**src/rtl/lif_pkg.sv**
```systemverilog
// Shared types and saturation helper for the synapse integrator and the LIF neuron.
// Both blocks clamp a signed sum onto the 8-bit unsigned current range.
package lif_pkg;

    localparam int CUR_W    = 8;
    localparam int CUR_MAX  = 255;
    localparam int WEIGHT_W = 8;

    typedef logic [CUR_W-1:0]           cur_t;
    typedef logic signed [WEIGHT_W-1:0] weight_t;

    typedef struct packed {
        cur_t value;
        logic hi;
        logic lo;
    } sat_res_t;

    // Callers sign-extend their sum to 32 bits, so one helper serves any adder width.
    function automatic sat_res_t sat_u8(input logic signed [31:0] sum);
        sat_res_t res;
        res.hi    = 1'b0;
        res.lo    = 1'b0;
        res.value = sum[CUR_W-1:0];
        if (sum > CUR_MAX) begin
            res.value = cur_t'(CUR_MAX);
            res.hi    = 1'b1;
        end else if (sum < 0) begin
            res.value = '0;
            res.lo    = 1'b1;
        end
        return res;
    endfunction

endpackage

```
**src/rtl/synapse_current_integrator_if.sv**
```systemverilog
// Control, spike, weight-write and current/status signals of the synapse integrator.
// The master side drives spikes and weight writes; the slave side returns the current.
interface synapse_current_integrator_if
    import lif_pkg::*;
#(
    parameter int N_IN    = 4,
    parameter int W_WIDTH = 8
);
    localparam int AW = (N_IN > 1) ? $clog2(N_IN) : 1;

    logic               en;
    logic               clear;
    logic [N_IN-1:0]    spike_in;
    logic               w_we;
    logic [AW-1:0]      w_addr;
    logic [W_WIDTH-1:0] w_data;
    cur_t               current;
    logic               sat_hi;
    logic               sat_lo;
    logic               decay_tick;

    modport master (
        output en, clear, spike_in, w_we, w_addr, w_data,
        input  current, sat_hi, sat_lo, decay_tick
    );

    modport slave (
        input  en, clear, spike_in, w_we, w_addr, w_data,
        output current, sat_hi, sat_lo, decay_tick
    );

endinterface

```
**src/rtl/decay_tick_gen.sv**
```systemverilog
// Period counter for the exponential decay: o_tick is high in the enabled cycle
// that consumes the last count of the period, so the update applies decay there.
module decay_tick_gen #(
    parameter int DECAY_PERIOD = 4
) (
    input  logic clk,
    input  logic rst_n,
    input  logic i_en,
    input  logic i_clear,
    output logic o_tick
);

    localparam int             CW   = (DECAY_PERIOD > 1) ? $clog2(DECAY_PERIOD) : 1;
    localparam logic [CW-1:0]  LAST = CW'(DECAY_PERIOD - 1);

    logic [CW-1:0] r_cnt;
    logic          w_last;

    assign w_last = (r_cnt == LAST);
    assign o_tick = i_en && !i_clear && w_last;

    // NOTE: state registers use non-blocking assignments so every flop samples
    // pre-edge values, independent of the order in which always blocks run.
    always_ff @(posedge clk or negedge rst_n) begin
        if (!rst_n) begin
            r_cnt <= '0;
        end else if (i_clear) begin
            r_cnt <= '0;
        end else if (i_en) begin
            r_cnt <= w_last ? '0 : r_cnt + 1'b1;
        end
    end

endmodule

```
**src/rtl/synapse_current_integrator.sv**
```systemverilog
// Weighted spike integrator with periodic exponential decay, feeding the LIF neuron
// an 8-bit saturated current through a single output register.
module synapse_current_integrator
    import lif_pkg::*;
#(
    parameter int N_IN         = 4,
    parameter int W_WIDTH      = 8,
    parameter int DECAY_SHIFT  = 3,
    parameter int DECAY_PERIOD = 4
) (
    input  logic                          clk,
    input  logic                          rst_n,
    synapse_current_integrator_if.slave   bus
);

    localparam int AW    = (N_IN > 1) ? $clog2(N_IN) : 1;
    localparam int SUM_W = ((W_WIDTH > CUR_W) ? W_WIDTH : CUR_W) + AW + 2;

    logic signed [W_WIDTH-1:0] r_weight [N_IN];
    cur_t                      r_current;
    logic                      r_sat_hi;
    logic                      r_sat_lo;
    logic                      r_decay_tick;

    logic                      w_tick;
    logic signed [SUM_W-1:0]   w_spike_sum;
    logic signed [SUM_W-1:0]   w_cur_ext;
    logic signed [SUM_W-1:0]   w_decay;
    logic signed [SUM_W-1:0]   w_next;
    sat_res_t                  w_sat;

    decay_tick_gen #(
        .DECAY_PERIOD (DECAY_PERIOD)
    ) u_decay_tick_gen (
        .clk     (clk),
        .rst_n   (rst_n),
        .i_en    (bus.en),
        .i_clear (bus.clear),
        .o_tick  (w_tick)
    );

    // NOTE: every variable in this block gets a default before any condition,
    // so no path leaves one unassigned and no latch is inferred.
    always_comb begin
        w_spike_sum = '0;
        for (int i = 0; i < N_IN; i++) begin
            if (bus.spike_in[i]) begin
                w_spike_sum = w_spike_sum + SUM_W'(r_weight[i]);
            end
        end
        // Decay is taken from the pre-update current, before spikes are added.
        w_cur_ext = SUM_W'(r_current);
        w_decay   = w_tick ? SUM_W'(r_current >> DECAY_SHIFT) : '0;
        w_next    = w_cur_ext - w_decay + w_spike_sum;
        w_sat     = sat_u8(32'(w_next));
    end

    // NOTE: the weight file is a handful of flops that must read zero right after
    // reset, so it is reset explicitly instead of being inferred as RAM.
    always_ff @(posedge clk or negedge rst_n) begin
        if (!rst_n) begin
            for (int i = 0; i < N_IN; i++) begin
                r_weight[i] <= '0;
            end
        end else if (bus.w_we && (int'(bus.w_addr) < N_IN)) begin
            r_weight[bus.w_addr] <= bus.w_data;
        end
    end

    always_ff @(posedge clk or negedge rst_n) begin
        if (!rst_n) begin
            r_current    <= '0;
            r_sat_hi     <= 1'b0;
            r_sat_lo     <= 1'b0;
            r_decay_tick <= 1'b0;
        end else if (bus.clear) begin
            r_current    <= '0;
            r_sat_hi     <= 1'b0;
            r_sat_lo     <= 1'b0;
            r_decay_tick <= 1'b0;
        end else if (bus.en) begin
            r_current    <= w_sat.value;
            r_sat_hi     <= w_sat.hi;
            r_sat_lo     <= w_sat.lo;
            r_decay_tick <= w_tick;
        end else begin
            r_sat_hi     <= 1'b0;
            r_sat_lo     <= 1'b0;
            r_decay_tick <= 1'b0;
        end
    end

    assign bus.current    = r_current;
    assign bus.sat_hi     = r_sat_hi;
    assign bus.sat_lo     = r_sat_lo;
    assign bus.decay_tick = r_decay_tick;

endmodule

```
**src/flat_wrapper.sv**
```systemverilog
// flat-port wrapper written by rule: the top's interface ports become plain ports
module synapse_current_integrator_flat import lif_pkg::*;
#(
    parameter int N_IN         = 4,
    parameter int W_WIDTH      = 8,
    parameter int DECAY_SHIFT  = 3,
    parameter int DECAY_PERIOD = 4
)
  (clk, rst_n, bus_en, bus_clear, bus_spike_in, bus_w_we, bus_w_addr, bus_w_data, bus_current, bus_sat_hi, bus_sat_lo, bus_decay_tick);
  synapse_current_integrator_if #(.N_IN(N_IN), .W_WIDTH(W_WIDTH)) bus_i ();
  input  logic clk;
  input  logic rst_n;
  input wire logic [$bits(bus_i.en)-1:0] bus_en;
  input wire logic [$bits(bus_i.clear)-1:0] bus_clear;
  input wire logic [$bits(bus_i.spike_in)-1:0] bus_spike_in;
  input wire logic [$bits(bus_i.w_we)-1:0] bus_w_we;
  input wire logic [$bits(bus_i.w_addr)-1:0] bus_w_addr;
  input wire logic [$bits(bus_i.w_data)-1:0] bus_w_data;
  output wire logic [$bits(bus_i.current)-1:0] bus_current;
  output wire logic [$bits(bus_i.sat_hi)-1:0] bus_sat_hi;
  output wire logic [$bits(bus_i.sat_lo)-1:0] bus_sat_lo;
  output wire logic [$bits(bus_i.decay_tick)-1:0] bus_decay_tick;
  assign bus_i.en = bus_en;
  assign bus_i.clear = bus_clear;
  assign bus_i.spike_in = bus_spike_in;
  assign bus_i.w_we = bus_w_we;
  assign bus_i.w_addr = bus_w_addr;
  assign bus_i.w_data = bus_w_data;
  assign bus_current = bus_i.current;
  assign bus_sat_hi = bus_i.sat_hi;
  assign bus_sat_lo = bus_i.sat_lo;
  assign bus_decay_tick = bus_i.decay_tick;
  synapse_current_integrator #(.N_IN(N_IN), .W_WIDTH(W_WIDTH), .DECAY_SHIFT(DECAY_SHIFT), .DECAY_PERIOD(DECAY_PERIOD)) u_core (.clk(clk), .rst_n(rst_n), .bus(bus_i));
endmodule
```
**config.mk**
```make
export PLATFORM = ihp-sg13g2
export DESIGN_NAME = synapse_current_integrator_flat
export DESIGN_NICKNAME = d
export VERILOG_FILES = /design/src/rtl/lif_pkg.sv /design/src/rtl/synapse_current_integrator_if.sv /design/src/rtl/decay_tick_gen.sv /design/src/rtl/synapse_current_integrator.sv /design/src/flat_wrapper.sv
export SDC_FILE = /design/constraint.sdc
export NUM_CORES = 1
export LEC_CHECK = 0
export BUFFER_PORTS_ARGS = -buffer_cell sg13g2_buf_2
export CAP_MARGIN = 20
export CORE_MARGIN = 30
export CORE_UTILIZATION = 40
export CTS_BUF_LIST = sg13g2_buf_8
export DETAILED_ROUTE_END_ITERATION = 16
export HOLD_SLACK_MARGIN = 0.03
export PLACE_DENSITY = 0.61
export SYNTH_ARGS = -nofsm -noshare
export SYNTH_HDL_FRONTEND = slang
export SYNTH_HIERARCHICAL = 1
export SYNTH_SLANG_ARGS = --single-unit
export TNS_END_PERCENT = 10
```
**constraint.sdc**
```tcl
create_clock -name clk -period 7.4 [get_ports clk]
set_clock_uncertainty 0.1 [all_clocks]
set_input_delay 1.11 -clock clk [delete_from_list [all_inputs] [get_ports clk]]
set_output_delay 1.11 -clock clk [all_outputs]
set_load 0.01 [all_outputs]
```
**ihp-sg13g2_excerpts/config.mk**
```make
# Some lines of ihp-sg13g2/config.mk
# A value set with ?= is a default, which the design's own settings replace.
export DONT_USE_CELLS += \
sg13g2_lgcp_1 \
sg13g2_sighold \
sg13g2_slgcp_1 \
sg13g2_dfrbp_2
export IO_PLACER_V ?= Metal2
export IO_PLACER_H ?= Metal3
export CORE_MARGIN ?= 17.5
export PLACE_DENSITY ?= 0.65
export MIN_ROUTING_LAYER    ?= Metal2
export MAX_ROUTING_LAYER    ?= Metal5
```
**ihp-sg13g2_excerpts/tech.lef**
```lef
# Some lines of ihp-sg13g2/lef/sg13g2_tech.lef
LAYER Metal1
  TYPE ROUTING ;
  DIRECTION HORIZONTAL ;
  PITCH 0.42 ;
  WIDTH 0.16 ;
END Metal1
LAYER Metal2
  TYPE ROUTING ;
  DIRECTION VERTICAL ;
  PITCH 0.48 ;
  WIDTH 0.20 ;
END Metal2
LAYER Metal3
  TYPE ROUTING ;
  DIRECTION HORIZONTAL ;
  PITCH 0.42 ;
  WIDTH 0.20 ;
END Metal3
LAYER Metal4
  TYPE ROUTING ;
  DIRECTION VERTICAL ;
  PITCH 0.48 ;
  WIDTH 0.20 ;
END Metal4
LAYER Metal5
  TYPE ROUTING ;
  DIRECTION HORIZONTAL ;
  PITCH 0.42 ;
  WIDTH 0.20 ;
END Metal5
# Some lines of ihp-sg13g2/lef/sg13g2_stdcell.lef
SITE CoreSite
  CLASS CORE ;
  SIZE 0.48 BY 3.78 ;
END CoreSite
```
**ihp-sg13g2_excerpts/setRC.tcl**
```tcl
# Some lines of ihp-sg13g2/setRC.tcl
# kohm/um and pF/um, for estimates until the routed wires are extracted.
set_layer_rc -layer Metal2 -resistance 2.53519E-03 -capacitance 1.69121E-04
set_layer_rc -layer Metal3 -resistance 1.54329E-03 -capacitance 1.82832E-04
set_layer_rc -layer Metal4 -resistance 6.31424E-04 -capacitance 1.66454E-04
set_layer_rc -layer Metal5 -resistance 6.84051E-04 -capacitance 8.57431E-05
set_wire_rc -signal -resistance 2.07259E-03 -capacitance 1.73072E-04
set_wire_rc -clock -resistance 2.48603E-03 -capacitance 1.44812E-04
```
**ihp-sg13g2_excerpts/cells.lib**
```liberty
/* Parts of the Liberty data used for synthesis and timing (excerpt, values as in the source). It
   holds, for a selection of cell families, the type with the most total area after synthesis of the
   first run. Some cells of the worst setup path after synthesis of the first run are included. Some
   of that path's arcs have their delay table, in full. Other cells, attributes and tables are
   omitted. */
/* ihp-sg13g2/lib/sg13g2_stdcell_typ_1p20V_25C.lib */
library (sg13g2_stdcell_typ_1p20V_25C) {
  delay_model : table_lookup;
  capacitive_load_unit (1,pf);
  leakage_power_unit : "1pW";
  time_unit : "1ns";
  voltage_unit : "1V";
  nom_temperature : 25;
  nom_voltage : 1.2;
  operating_conditions (sg13g2_stdcell_typ_1p20V_25C) {
    process : 1;
    temperature : 25;
    voltage : 1.2;
  }
  lu_table_template (TIMING_DELAY_7x7ds1) {
    variable_1 : input_net_transition;
    variable_2 : total_output_net_capacitance;
  }
  cell (sg13g2_buf_8) {
    area : 23.5872;
    pin (X) {
      direction : "output";
      function : "A";
      max_capacitance : 2.4;
      timing () {
        related_pin : "A";
        timing_sense : positive_unate;
        timing_type : combinational;
        cell_fall (TIMING_DELAY_7x7ds1) {
          index_1 ("0.0186, 0.0966, 0.174, 0.3294, 0.6408, 1.263, 2.5074");
          index_2 ("0.001, 0.1872, 0.312, 0.5184, 0.864, 1.44, 2.4");
          values ( \
            "0.0630408, 0.128584, 0.164302, 0.222447, 0.319423, 0.480942, 0.749679", \
            "0.100198, 0.166951, 0.202729, 0.260967, 0.357986, 0.519298, 0.787991", \
            "0.124937, 0.193854, 0.229647, 0.287936, 0.384826, 0.546217, 0.814808", \
            "0.160674, 0.234479, 0.270332, 0.328381, 0.425315, 0.58644, 0.855168", \
            "0.209615, 0.292884, 0.329405, 0.386781, 0.483137, 0.643491, 0.912004", \
            "0.270826, 0.368124, 0.405768, 0.465241, 0.5607, 0.720198, 0.98756", \
            "0.347584, 0.465706, 0.509064, 0.569767, 0.666411, 0.82741, 1.09411" \
          );
        }
      }
    }
    pin (A) {
      direction : "input";
      capacitance : 0.00856578;
      rise_capacitance : 0.00870885;
      fall_capacitance : 0.00842272;
    }
  }
  cell (sg13g2_dfrbpq_1) {
    area : 48.9888;
    cell_leakage_power : 510.516;
    pin (Q) {
      direction : "output";
      function : "IQ";
      max_capacitance : 0.3;
    }
    pin (CLK) {
      direction : "input";
      capacitance : 0.00276968;
      rise_capacitance : 0.00296935;
      fall_capacitance : 0.00253673;
    }
    pin (D) {
      direction : "input";
      capacitance : 0.00141962;
      rise_capacitance : 0.00140953;
      fall_capacitance : 0.00142972;
    }
    pin (RESET_B) {
      direction : "input";
      capacitance : 0.00508666;
      rise_capacitance : 0.00509659;
      fall_capacitance : 0.00507838;
    }
    ff (IQ,IQN) {
      clear : "RESET_B'";
      clocked_on : "CLK";
      next_state : "D";
    }
  }
  cell (sg13g2_mux2_1) {
    area : 18.144;
    cell_leakage_power : 246.339;
    pin (X) {
      direction : "output";
      function : "(!S*A0)+(S*A1)";
      max_capacitance : 0.3;
    }
    pin (A0) {
      direction : "input";
      capacitance : 0.00278055;
      rise_capacitance : 0.00282301;
      fall_capacitance : 0.00273808;
    }
    pin (A1) {
      direction : "input";
      capacitance : 0.00288461;
      rise_capacitance : 0.0029269;
      fall_capacitance : 0.00284232;
    }
    pin (S) {
      direction : "input";
      capacitance : 0.00505031;
      rise_capacitance : 0.00509659;
      fall_capacitance : 0.00500403;
    }
  }
  cell (sg13g2_nand2_1) {
    area : 7.2576;
    cell_leakage_power : 81.2456;
    pin (Y) {
      direction : "output";
      function : "!(A*B)";
      max_capacitance : 0.3;
    }
    pin (A) {
      direction : "input";
      capacitance : 0.00288593;
      rise_capacitance : 0.00292764;
      fall_capacitance : 0.00284422;
    }
    pin (B) {
      direction : "input";
      capacitance : 0.00297812;
      rise_capacitance : 0.00309603;
      fall_capacitance : 0.0028602;
    }
  }
  cell (sg13g2_o21ai_1) {
    area : 9.072;
    cell_leakage_power : 126.64;
    pin (Y) {
      direction : "output";
      function : "!((A1+A2)*B1)";
      max_capacitance : 0.3;
      timing () {
        related_pin : "A1";
        timing_sense : negative_unate;
        timing_type : combinational;
        cell_rise (TIMING_DELAY_7x7ds1) {
          index_1 ("0.0186, 0.0966, 0.174, 0.3294, 0.6408, 1.263, 2.5074");
          index_2 ("0.001, 0.0234, 0.039, 0.0648, 0.108, 0.18, 0.3");
          values ( \
            "0.0668415, 0.223627, 0.330984, 0.508018, 0.804765, 1.29807, 2.12143", \
            "0.0953483, 0.256032, 0.363672, 0.540956, 0.837477, 1.33134, 2.15476", \
            "0.113884, 0.283765, 0.391799, 0.569293, 0.86581, 1.36012, 2.18272", \
            "0.14018, 0.334521, 0.447091, 0.626565, 0.923634, 1.41808, 2.24234", \
            "0.177062, 0.419033, 0.545726, 0.737104, 1.04045, 1.5361, 2.35958", \
            "0.230108, 0.545586, 0.69841, 0.92049, 1.25197, 1.76604, 2.59242", \
            "0.311662, 0.729801, 0.929623, 1.20332, 1.59581, 2.17108, 3.04503" \
          );
        }
      }
    }
    pin (A1) {
      direction : "input";
      capacitance : 0.00337155;
      rise_capacitance : 0.00346418;
      fall_capacitance : 0.00327892;
    }
    pin (A2) {
      direction : "input";
      capacitance : 0.0033406;
      rise_capacitance : 0.00352754;
      fall_capacitance : 0.00315366;
    }
    pin (B1) {
      direction : "input";
      capacitance : 0.00320963;
      rise_capacitance : 0.00329962;
      fall_capacitance : 0.00311964;
    }
  }
  cell (sg13g2_xnor2_1) {
    area : 14.5152;
    cell_leakage_power : 194.767;
    pin (Y) {
      direction : "output";
      function : "!(A^B)";
      max_capacitance : 0.3;
      timing () {
        related_pin : "A";
        timing_sense : non_unate;
        timing_type : combinational;
        cell_fall (TIMING_DELAY_7x7ds1) {
          index_1 ("0.0186, 0.0966, 0.174, 0.3294, 0.6408, 1.263, 2.5074");
          index_2 ("0.001, 0.0234, 0.039, 0.0648, 0.108, 0.18, 0.3");
          values ( \
            "0.0484446, 0.143705, 0.208369, 0.315082, 0.493501, 0.790725, 1.28599", \
            "0.0771565, 0.180533, 0.245791, 0.352727, 0.531286, 0.828727, 1.32394", \
            "0.0959418, 0.212407, 0.280224, 0.388321, 0.567113, 0.86474, 1.36094", \
            "0.121883, 0.265173, 0.340749, 0.455482, 0.637752, 0.935898, 1.43133", \
            "0.155637, 0.347975, 0.440099, 0.571461, 0.76965, 1.07788, 1.57575", \
            "0.196642, 0.470174, 0.590158, 0.755653, 0.989255, 1.33343, 1.85695", \
            "0.25427, 0.635361, 0.806141, 1.02867, 1.32892, 1.74617, 2.34417" \
          );
        }
      }
    }
    pin (A) {
      direction : "input";
      capacitance : 0.00562179;
      rise_capacitance : 0.00565498;
      fall_capacitance : 0.0055886;
    }
    pin (B) {
      direction : "input";
      capacitance : 0.00508831;
      rise_capacitance : 0.00510961;
      fall_capacitance : 0.00506701;
    }
  }
}
```
; The excerpt's cells in the synthesized netlist of the first run
[synth_cell_usage]
columns = lib_cell, n, total_area_um2
row1 = dfrbpq_1, 45, 2204.5
row2 = mux2_1, 36, 653.2
row3 = xnor2_1, 35, 508.0
row4 = nand2_1, 64, 464.5
row5 = o21ai_1, 48, 435.5
row6 = buf_8, 4, 94.3
row7 = other types (32), 448, 4442.8
row8 = all cells, 680, 8802.8

; Cell delays on the worst setup path before layout of the first run
; No wires, ideal clock.
[synth_path_start]
path_type = in2reg
port_arrival_ns = 1.1100
[synth_path_arcs]
columns = lib_cell, pins, edges, in_slew_ns, fanout, load_pF, cell_delay_ns, t_out_ns
row1 = buf_8, A to X, fall to fall, 0.0000, 6, 0.0197, 0.0607, 1.1707
row2 = nand2_2, A to Y, fall to rise, 0.0224, 2, 0.0115, 0.0367, 1.2075
row3 = xor2_1, A to X, rise to rise, 0.0454, 6, 0.0212, 0.2047, 1.4122
row4 = xnor2_1, A to Y, rise to fall, 0.2012, 6, 0.0225, 0.2166, 1.6288
row5 = a21oi_2, A2 to Y, fall to rise, 0.1631, 3, 0.0085, 0.1168, 1.7456
row6 = or3_1, C to X, rise to rise, 0.0743, 1, 0.0039, 0.0908, 1.8364
row7 = buf_4, A to X, rise to rise, 0.0304, 6, 0.0202, 0.0929, 1.9293
row8 = nand3_1, B to Y, rise to fall, 0.0378, 2, 0.0058, 0.0890, 2.0183
row9 = a21o_1, A2 to X, fall to fall, 0.0783, 1, 0.0036, 0.1318, 2.1501
row10 = buf_4, A to X, fall to fall, 0.0296, 5, 0.0172, 0.0790, 2.2291
row11 = o21ai_1, A1 to Y, fall to rise, 0.0286, 4, 0.0118, 0.1461, 2.3752
row12 = a221oi_1, A2 to Y, rise to fall, 0.1516, 1, 0.0054, 0.1268, 2.5020
row13 = nor4_2, D to Y, fall to rise, 0.1018, 3, 0.0154, 0.1758, 2.6778
row14 = xor2_1, B to X, rise to fall, 0.1948, 2, 0.0080, 0.1312, 2.8090
row15 = a221oi_1, A2 to Y, fall to rise, 0.0953, 2, 0.0117, 0.2444, 3.0534
row16 = nand2_2, B to Y, rise to fall, 0.2141, 5, 0.0149, 0.1176, 3.1709
row17 = a221oi_1, B1 to Y, fall to rise, 0.0796, 2, 0.0082, 0.1816, 3.3526
row18 = or4_1, D to X, rise to rise, 0.1718, 2, 0.0063, 0.1334, 3.4860
row19 = a21o_2, B1 to X, rise to rise, 0.0420, 4, 0.0125, 0.0850, 3.5710
row20 = nand4_1, C to Y, rise to fall, 0.0437, 1, 0.0036, 0.1078, 3.6788
row21 = buf_4, A to X, fall to fall, 0.0923, 7, 0.0230, 0.1132, 3.7921
row22 = o21ai_1, A1 to Y, fall to rise, 0.0346, 1, 0.0014, 0.0756, 3.8676
[synth_capture]
arrival_ns = 3.8676
t_required_ns = 7.1725
path_slack_ns = 3.3048

==> results of run 1 <==
[stage by stage]
stage / cells / utilization, % / area (µm²)
floorplan: 680 / - / 8800
global placement: 678 / 39.9 / 8690
detailed placement: 678 / 39.9 / 8690
CTS: 690 / 40.9 / 8920
global route: 690 / 40.9 / 8920
finish: 690 / 40.9 / 8920
[layout make-up]
type,count,area [µm²]
multi-input cells,543,5840
clock buffers,9,212
fillers,1406,12900
clock inverters,3,16.3
inverters,35,191
repair buffers,55,452
flip-flops and latches,45,2200
[synth_stat cells, types with 6 or more instances]
library cell / instances
a21o_1: 16
a21oi_1: 36
a221oi_1: 17
a22oi_1: 17
and2_1: 28
and3_1: 6
and4_1: 9
buf_1: 38
buf_4: 11
dfrbpq_1: 45
inv_1: 35
mux2_1: 36
nand2_1: 64
nand2b_1: 14
nand3_1: 35
nand3b_1: 8
nand4_1: 16
nor2_1: 52
nor2b_1: 13
nor3_1: 27
nor4_1: 9
o21ai_1: 48
or2_1: 8
or3_1: 8
or4_1: 8
xnor2_1: 35
xor2_1: 11
[critical path: cells and delay by family]
kind,cells,cell delay [ns]
and+or+nand+nor,9,1.72
AOI/OAI and AO/OA,6,1.08
buffers and inverters,3,0.40
xor gates and xnor gates,2,0.47
[power by group through the flow]
stage	registers (mW)	logic [mW]	clock network, mW
global placement	0.434	0.570	0
detailed placement	0.436	0.588	0
finish	0.433	0.593	0.163
floorplan	0.415	0.520	0
global route	0.439	0.661	0.175
CTS	0.433	0.591	0.166
[logic make-up (layout without fill, tap and decap cells)]
| kind of cell | count (synthesis) | after routing | synth area share, % |
|---|---|---|---|
| XOR/XNOR | 46 | 46 | 7.59 |
| buffers and inverters | 92 | 102 | 8.60 |
| AND/OR/NAND/NOR | 319 | 319 | 34.1 |
| flip-flops | 45 | 45 | 25.0 |
| AO/OA/AOI/OAI | 140 | 140 | 16.9 |
| multiplexers | 38 | 38 | 7.87 |
[how the worst max path moves through the flow]
| stage | end | slack, ns | start | depth (start not counted) |
|---|---|---|---|---|
| after floorplan | u_core/bus.current[5]$_DFFE_PN0P_ | 3.30 | bus_spike_in[1] | 22 |
| after global placement | u_core/bus.current[2]$_DFFE_PN0P_ | 2.58 | bus_spike_in[1] | 20 |
| after detailed placement | u_core/bus.current[2]$_DFFE_PN0P_ | 2.40 | bus_spike_in[1] | 20 |
| after CTS | u_core/bus.current[2]$_DFFE_PN0P_ | 2.60 | bus_spike_in[1] | 20 |
| after global routing | u_core/bus.current[3]$_DFFE_PN0P_ | 2.21 | bus_spike_in[1] | 20 |
| final | u_core/bus.current[2]$_DFFE_PN0P_ | 2.55 | bus_spike_in[1] | 20 |
[state kept, by name, summed over array words and instances (netlist names)]
name and flops:
u_core/r_weight 32, u_core/bus.sat_hi 1, u_core/bus.current 8, u_core/u_decay_tick_gen/r_cnt 2
u_core/bus.decay_tick 1, u_core/bus.sat_lo 1
[layout by cell type (no fill, tap or decap), drive strengths merged]
master,n
and4,9
or3,8
and2,28
or2,8
nand3b,8
nand2b,14
buf,64
nor4,14
nand3,35
nor3,29
a21oi,41
o21ai,48
and3,8
nor2b,14
xor2,11
a21o,17
nand4,16
a221oi,17
or4,8
nor2,53
nand2,67
dfrbpq,45
mux2,38
inv,38
a22oi,17
xnor2,35
[routing by layer]
layer | GRT usage [%] | vias to the layer above | routed length, µm
Metal5 | 0 | - | 5
Metal1 | - | 2440 | -
Metal2 | 13.3 | 2177 | 8820
Metal4 | 0 | 2 | 516
Metal3 | 8.29 | 121 | 7320
==> out/summary.log, run 1 <==
qor: critical_path.critPathMaxStageDelay 0.40 ns
qor: clock_network.tritoncts_num_sinks 45
qor: grt.grt_antenna_before_repair 0
qor: clock_network.cts_max_path_buffers 2
qor: final_layout.diodes 0
qor: power_and_ir_drop.power.density_cell_area 133 nW/µm²
qor: run.cap_violations 0
qor: power_and_ir_drop.power.net_switching 449 µW
qor: synthesis.ffs_latches_synth 45
qor: clock_network.cts_htree_levels 3
qor: power_and_ir_drop.combPwrFrac 49.9%
qor: power_and_ir_drop.totalPowerFinal 1.19 mW
qor: sta.report.final.slew_viol_count 0
qor: synthesis.synth_nets 699
qor: clock_network.cts_root_buf buf_8
qor: critical_path.worst-r2r-setup-slack 3.12 ns
qor: power_and_ir_drop.internal_power 740 µW
qor: worst_hold_path.hold_path_class reg -> reg
qor: critical_path.worst-endpoint-required 7.34 ns
qor: power_and_ir_drop.power.share.sequential 36.4%
qor: synthesis.netlist.area_leader.share 25.0%
qor: synthesis.yosys_warnings 5
qor: critical_path.path_cells buf_2 -> buf_1 -> buf_1 -> nor2b_1 -> a21oi_1 -> nand4_1 -> nand2_1 -> nand4_1 -> nand4_1 -> xnor2_1 -> a221oi_1 -> nor4_2 -> xor2_1 -> a221oi_1 -> nand2_2 -> a221oi_1 -> nor4_2 -> o21ai_1 -> nand4_1 -> o21ai_1
qor: floorplanning.fp.dieArea 43400 µm²
qor: worst_hold_path.timing.hold.worst.start u_core/r_weight[31]$_DFFE_PN0P_
qor: place.globalplace.congestion 0.487
qor: sta.period_share 65.6%
qor: place.place_worst_setup_slack 2.40 ns
qor: synthesis.ys_dominant_reg_cell dfrbpq_1
qor: critical_path.timing.critical_path.fanout_max 7
qor: final_layout.fin_nets 708
qor: sta.timing.hold.ws 0.216 ns
qor: drt.detail-route-antenna-nets 0
qor: critical_path.setup.worst_path.end_class register
qor: sta.fanout_violations 0
qor: synthesis.ys_seq_area_share 25.0%
qor: synthesis.synth_top_cell_by_area dfrbpq_1
qor: floorplanning.chipWidth 208 µm
qor: sta.setup_tns 0 ns
qor: clock_network.clk_transition_reported_paths 0.03 ns
qor: sta.max-slew-margin-rel 77.8%
qor: synthesis.cells_after_synthesis 680
qor: power_and_ir_drop.worst_ir_drop_vdd 1870 µV
qor: grt.grt_first_pass_wirelength 27100 µm
qor: drt.drt_wl_total 16700 µm
qor: final_layout.area_delta_synth_final 1.30%
qor: power_and_ir_drop.clockPowerShare 13.7%
qor: synthesis.yosys.cell_types.count 38
qor: critical_path.setup.worst_path.class in -> reg
qor: clock_network.postCtsSetupRepairBufs 0
qor: grt.first_global_vias 4577
qor: floorplanning.initial_utilization 40.4%
qor: sta.clock.fmax 206 MHz
qor: sta.final.min_clock_period 4.85 ns
qor: sta.report.final.hold_viol_count 0
qor: place.dp_hpwl 13400 µm
qor: critical_path.cell_at_the_slowest_stage_of_the_critical_path nand4_1
qor: grt.maximum_number_of_pins_on_one_net_before_global_route_repair 9
qor: critical_path.timing.critical_path.mode_cell nand4_1
qor: grt.grtUsageTotal 5.26%
qor: drt.vias_per_cell 6.87
qor: clock_network.clock_latency 0.18 ns
qor: critical_path.timing.critical_path.from_type primary input
qor: floorplanning.pin_count 30
qor: worst_hold_path.min_delay_path_depth 1
qor: synthesis.synthesized_area 8800 µm²
qor: drt.route.vias.total 4740
qor: worst_hold_path.holdPathEnd u_core/r_weight[31]$_DFFE_PN0P_
qor: clock_network.cts_tree built
qor: sta.max_slew.worst_pin.slew 0.555 ns
qor: floorplanning.die_height 208 µm
qor: floorplanning.num_rows 39
qor: synthesis.ys_top_cells_by_area dfrbpq_1 25%, mux2_1 7.4%, xnor2_1 5.8%, nand2_1 5.3%, o21ai_1 4.9%
qor: critical_path.arrival 4.80 ns
qor: drt.route.detailed.wl_per_inst 24.1 µm
qor: place.count_of_input_and_output_buffers 29
qor: run_status.run_status complete, no violations
qor: synthesis.syn_avg_cell_area 12.9 µm²
qor: clock_network.ctsResizeCount 0
qor: critical_path.r2r.worst_path.cells 18
qor: floorplanning.core-area 21800 µm²
qor: floorplanning.tapCellCount 0
qor: critical_path.rr_startpoint u_core/r_weight[16]$_DFFE_PN0P_
qor: sta.final-setup-viol-count 0
qor: sta.grt_setup_unrepaired no
qor: power_and_ir_drop.power_switching_share 37.7%
qor: drt.drt_iter0_markers 256
qor: final_layout.drive_gt1_share 8.70%
qor: clock_network.cts_inserted_buffers 9
qor: power_and_ir_drop.total_leakage_power 837 nW
qor: drt.drt-pass1-iter-count 4
qor: clock_network.cts.hold.buffers_added 0
qor: drt.drc 0
qor: sta.final_critical_path_setup_slack 2.55 ns
qor: critical_path.end_of_the_worst_register_to_register_path u_core/bus.current[2]$_DFFE_PN0P_
qor: grt.grt_overflow_total 0
(Power assumes the default switching activity.)
==> run 2: changes to the inputs <==
- clock period: 7.4 -> 5 ns (I/O delays scaled with it)
==> run 2 against run 1 <==
Power is 48% higher. Combinational power is 49% higher. Final area hardly changed. Clock power is 47% higher. First-iteration DRC count is 25% higher. Critical endpoint is now u_core/bus.current[4]$_DFFE_PN0P_.
==> out/summary.log, run 2 (synthesis results as in run 1) <==
qor: drt.drc 0 [unchanged]
qor: final_layout.drive_gt1_share 8.68% [-0.013 points]
qor: place.dp_hpwl 13500 µm [+0.63%]
qor: final_layout.mostFrequentLayoutCells 64 x nand2_1, 52 x nor2_1, 48 x o21ai_1, 45 x dfrbpq_1, 38 x inv_1
qor: clock_network.ctsResizeCount 0 [unchanged]
qor: sta.final-setup-viol-count 0 [unchanged]
qor: clock_network.cts_max_path_buffers 2 [unchanged]
qor: floorplanning.tapCellCount 0 [unchanged]
qor: run_status.run_status complete, no violations
qor: clock_network.cts_tree built
qor: sta.fanout_violations 0 [unchanged]
qor: sta.report.final.hold_viol_count 0 [unchanged]
qor: final_layout.largest_reg_flops 32 [unchanged]
qor: place.globalplace.congestion 0.488 [+0.16%]
qor: grt.grt_overflow_total 0 [unchanged]
qor: grt.grt_antenna_before_repair 0 [unchanged]
qor: final_layout.area_delta_synth_final 1.38% [about the same]
qor: floorplanning.chipWidth 208 µm [unchanged]
qor: critical_path.timing.critical_path.from_type primary input
qor: power_and_ir_drop.totalPowerFinal 1.76 mW [+48%]
qor: final_layout.diodes 0 [unchanged]
qor: clock_network.clock_latency 0.18 ns [about the same]
qor: final_layout.largest-register u_core/r_weight
qor: floorplanning.num_rows 39 [unchanged]
qor: place.dpl-instance-area 8700 µm² [about the same]
qor: final_layout.fillCellCount 1382 [-1.7%]
qor: final_layout.area.sequential 2200 µm² [unchanged]
qor: drt.detail-route-antenna-nets 0 [unchanged]
qor: place.count_of_input_and_output_buffers 29 [unchanged]
qor: final_layout.mostFrequentLayoutCell nand2_1
qor: clock_network.cts.hold.buffers_added 0 [unchanged]
qor: floorplanning.pin_count 30 [unchanged]
qor: sta.max-slew-margin-rel 77.4% [-0.47 points]
qor: grt.first_global_vias 4628 [+1.1%]
qor: floorplanning.core-area 21800 µm² [unchanged]
qor: sta.period_share 90.5%
qor: sta.max_slew.worst_pin.slew 0.567 ns [+0.0119 ns]
qor: grt.maximum_number_of_pins_on_one_net_before_global_route_repair 9 [unchanged]
qor: clock_network.cts_htree_levels 3 [unchanged]
qor: place.placedCellCount 679 [+0.15%]
qor: clock_network.cts_root_buf buf_8
qor: clock_network.clk_transition_reported_paths 0.03 ns [about the same]
qor: drt.drt_wl_total 16700 µm [about the same]
qor: power_and_ir_drop.worst_ir_drop_vdd 2330 µV [+25%]
qor: final_layout.multiInputGateArea 5840 µm² [unchanged]
qor: clock_network.tritoncts_num_sinks 45 [unchanged]
qor: critical_path.setup.worst_path.class in -> reg
qor: clock_network.postCtsSetupRepairBufs 0 [unchanged]
qor: grt.grtUsageTotal 5.33% [+0.073 points]
qor: drt.drt-pass1-iter-count 5 [+1]
qor: sta.setup_tns 0 ns [unchanged]
qor: final_layout.layoutNonFillerInstCount 691 [+0.14%]
qor: drt.route.detailed.wl_per_inst 24.1 µm [-0.19%]
qor: power_and_ir_drop.power.density_cell_area 197 nW/µm² [+48%]
qor: sta.grt_setup_unrepaired no
qor: critical_path.arrival 4.46 ns [-0.34 ns]
qor: drt.vias_per_cell 6.89 [+0.30%]
qor: power_and_ir_drop.total_leakage_power 839 nW [+0.25%]
qor: sta.final.min_clock_period 4.52 ns
qor: floorplanning.initial_utilization 40.4% [unchanged]
qor: critical_path.worst-endpoint-required 4.93 ns [-2.41 ns]
qor: critical_path.setup.worst_path.end_class register
qor: critical_path.timing.critical_path.fanout_max 8 [+1]
qor: clock_network.cts_inserted_buffers 9 [unchanged]
qor: run.cap_violations 0 [unchanged]
qor: final_layout.fin_nets 709 [+0.14%]
qor: sta.report.final.slew_viol_count 0 [unchanged]
qor: drt.drt_iter0_markers 320 [+25%]
qor: worst_hold_path.hold_path_class reg -> reg
qor: sta.clock.fmax 221 MHz
qor: grt.grt_first_pass_wirelength 27700 µm [+2.0%]
qor: final_layout.final_design_area_no_fill 8930 µm² [about the same]
qor: floorplanning.die_height 208 µm [unchanged]
qor: floorplanning.fp.dieArea 43400 µm² [unchanged]
qor: final_layout.layout.core_utilization 41.0% [about the same]
qor: drt.route.vias.total 4761 [+0.44%]
==> run 2: critical path: stages <==
cell and delay [ns]:
buf_2 0.06, buf_1 0.13, nor2b_1 0.10, a221oi_1 0.37
o21ai_1 0.27, a21o_1 0.19, nand4_1 0.06, nand4_1 0.29
xnor2_1 0.32, a221oi_1 0.15, nor4_2 0.20, xor2_1 0.15
a221oi_1 0.26, nand2_2 0.14, a221oi_1 0.24, or4_1 0.15
a21o_2 0.09, nand4_1 0.36, o21ai_1 0.17
==> run 2: routing by layer <==
| metal | routed length, µm | global-route usage (%) | part of all wire (%) |
|---|---|---|---|
| Metal2 | 8740 | 13.4 | 52 |
| Metal3 | 7330 | 8.49 | 44 |
| Metal4 | 588 | 0 | 3.5 |
| Metal5 | 0 | 0 | 0 |
==> run 2: layout make-up <==
cell class | count | share of cell area [%]
multi-input cells | 543 | 65.5
flip-flops and latches | 45 | 24.7
repair buffers | 56 | 5.14
clock buffers | 9 | 2.38
inverters | 35 | 2.13
clock inverters | 3 | 0.183
==> run 2: through the flow <==
| stage | setup WS [ns] | hold slack (ns) |
|---|---|---|
| 2_1_floorplan | 1.26 | 0.198 |
| 3_3_place_gp | 0.488 | 0.210 |
| 3_5_place_dp | 0.316 | 0.212 |
| 4_1_cts | 0.507 | 0.223 |
| 5_1_grt | 0.0387 | 0.245 |
| 6_report | 0.476 | 0.220 |
==> run 2: final timing paths <==
kind                                                 startpoint                                 to  slack (ns)  cells past startpoint
worst max-delay path                            bus_spike_in[1]  u_core/bus.current[4]$_DFFE_PN0P_        0.48                     19
worst min-delay path            u_core/r_weight[31]$_DFFE_PN0P_    u_core/r_weight[31]$_DFFE_PN0P_        0.22                      1
worst max register to register  u_core/r_weight[16]$_DFFE_PN0P_  u_core/bus.current[4]$_DFFE_PN0P_        0.67                     18
worst min register to register  u_core/r_weight[31]$_DFFE_PN0P_    u_core/r_weight[31]$_DFFE_PN0P_        0.22                      1
max in group asynchronous                                 rst_n        u_core/bus.sat_hi$_DFF_PN0_        3.31                      4
min in group asynchronous                                 rst_n    u_core/r_weight[23]$_DFFE_PN0P_        0.67                      1
==> run 2: power by group <==
group / switching (mW) / internal (mW)
registers: 0.0603 / 0.580
clock network: 0.105 / 0.134
logic: 0.500 / 0.381
total: 0.665 / 1.10
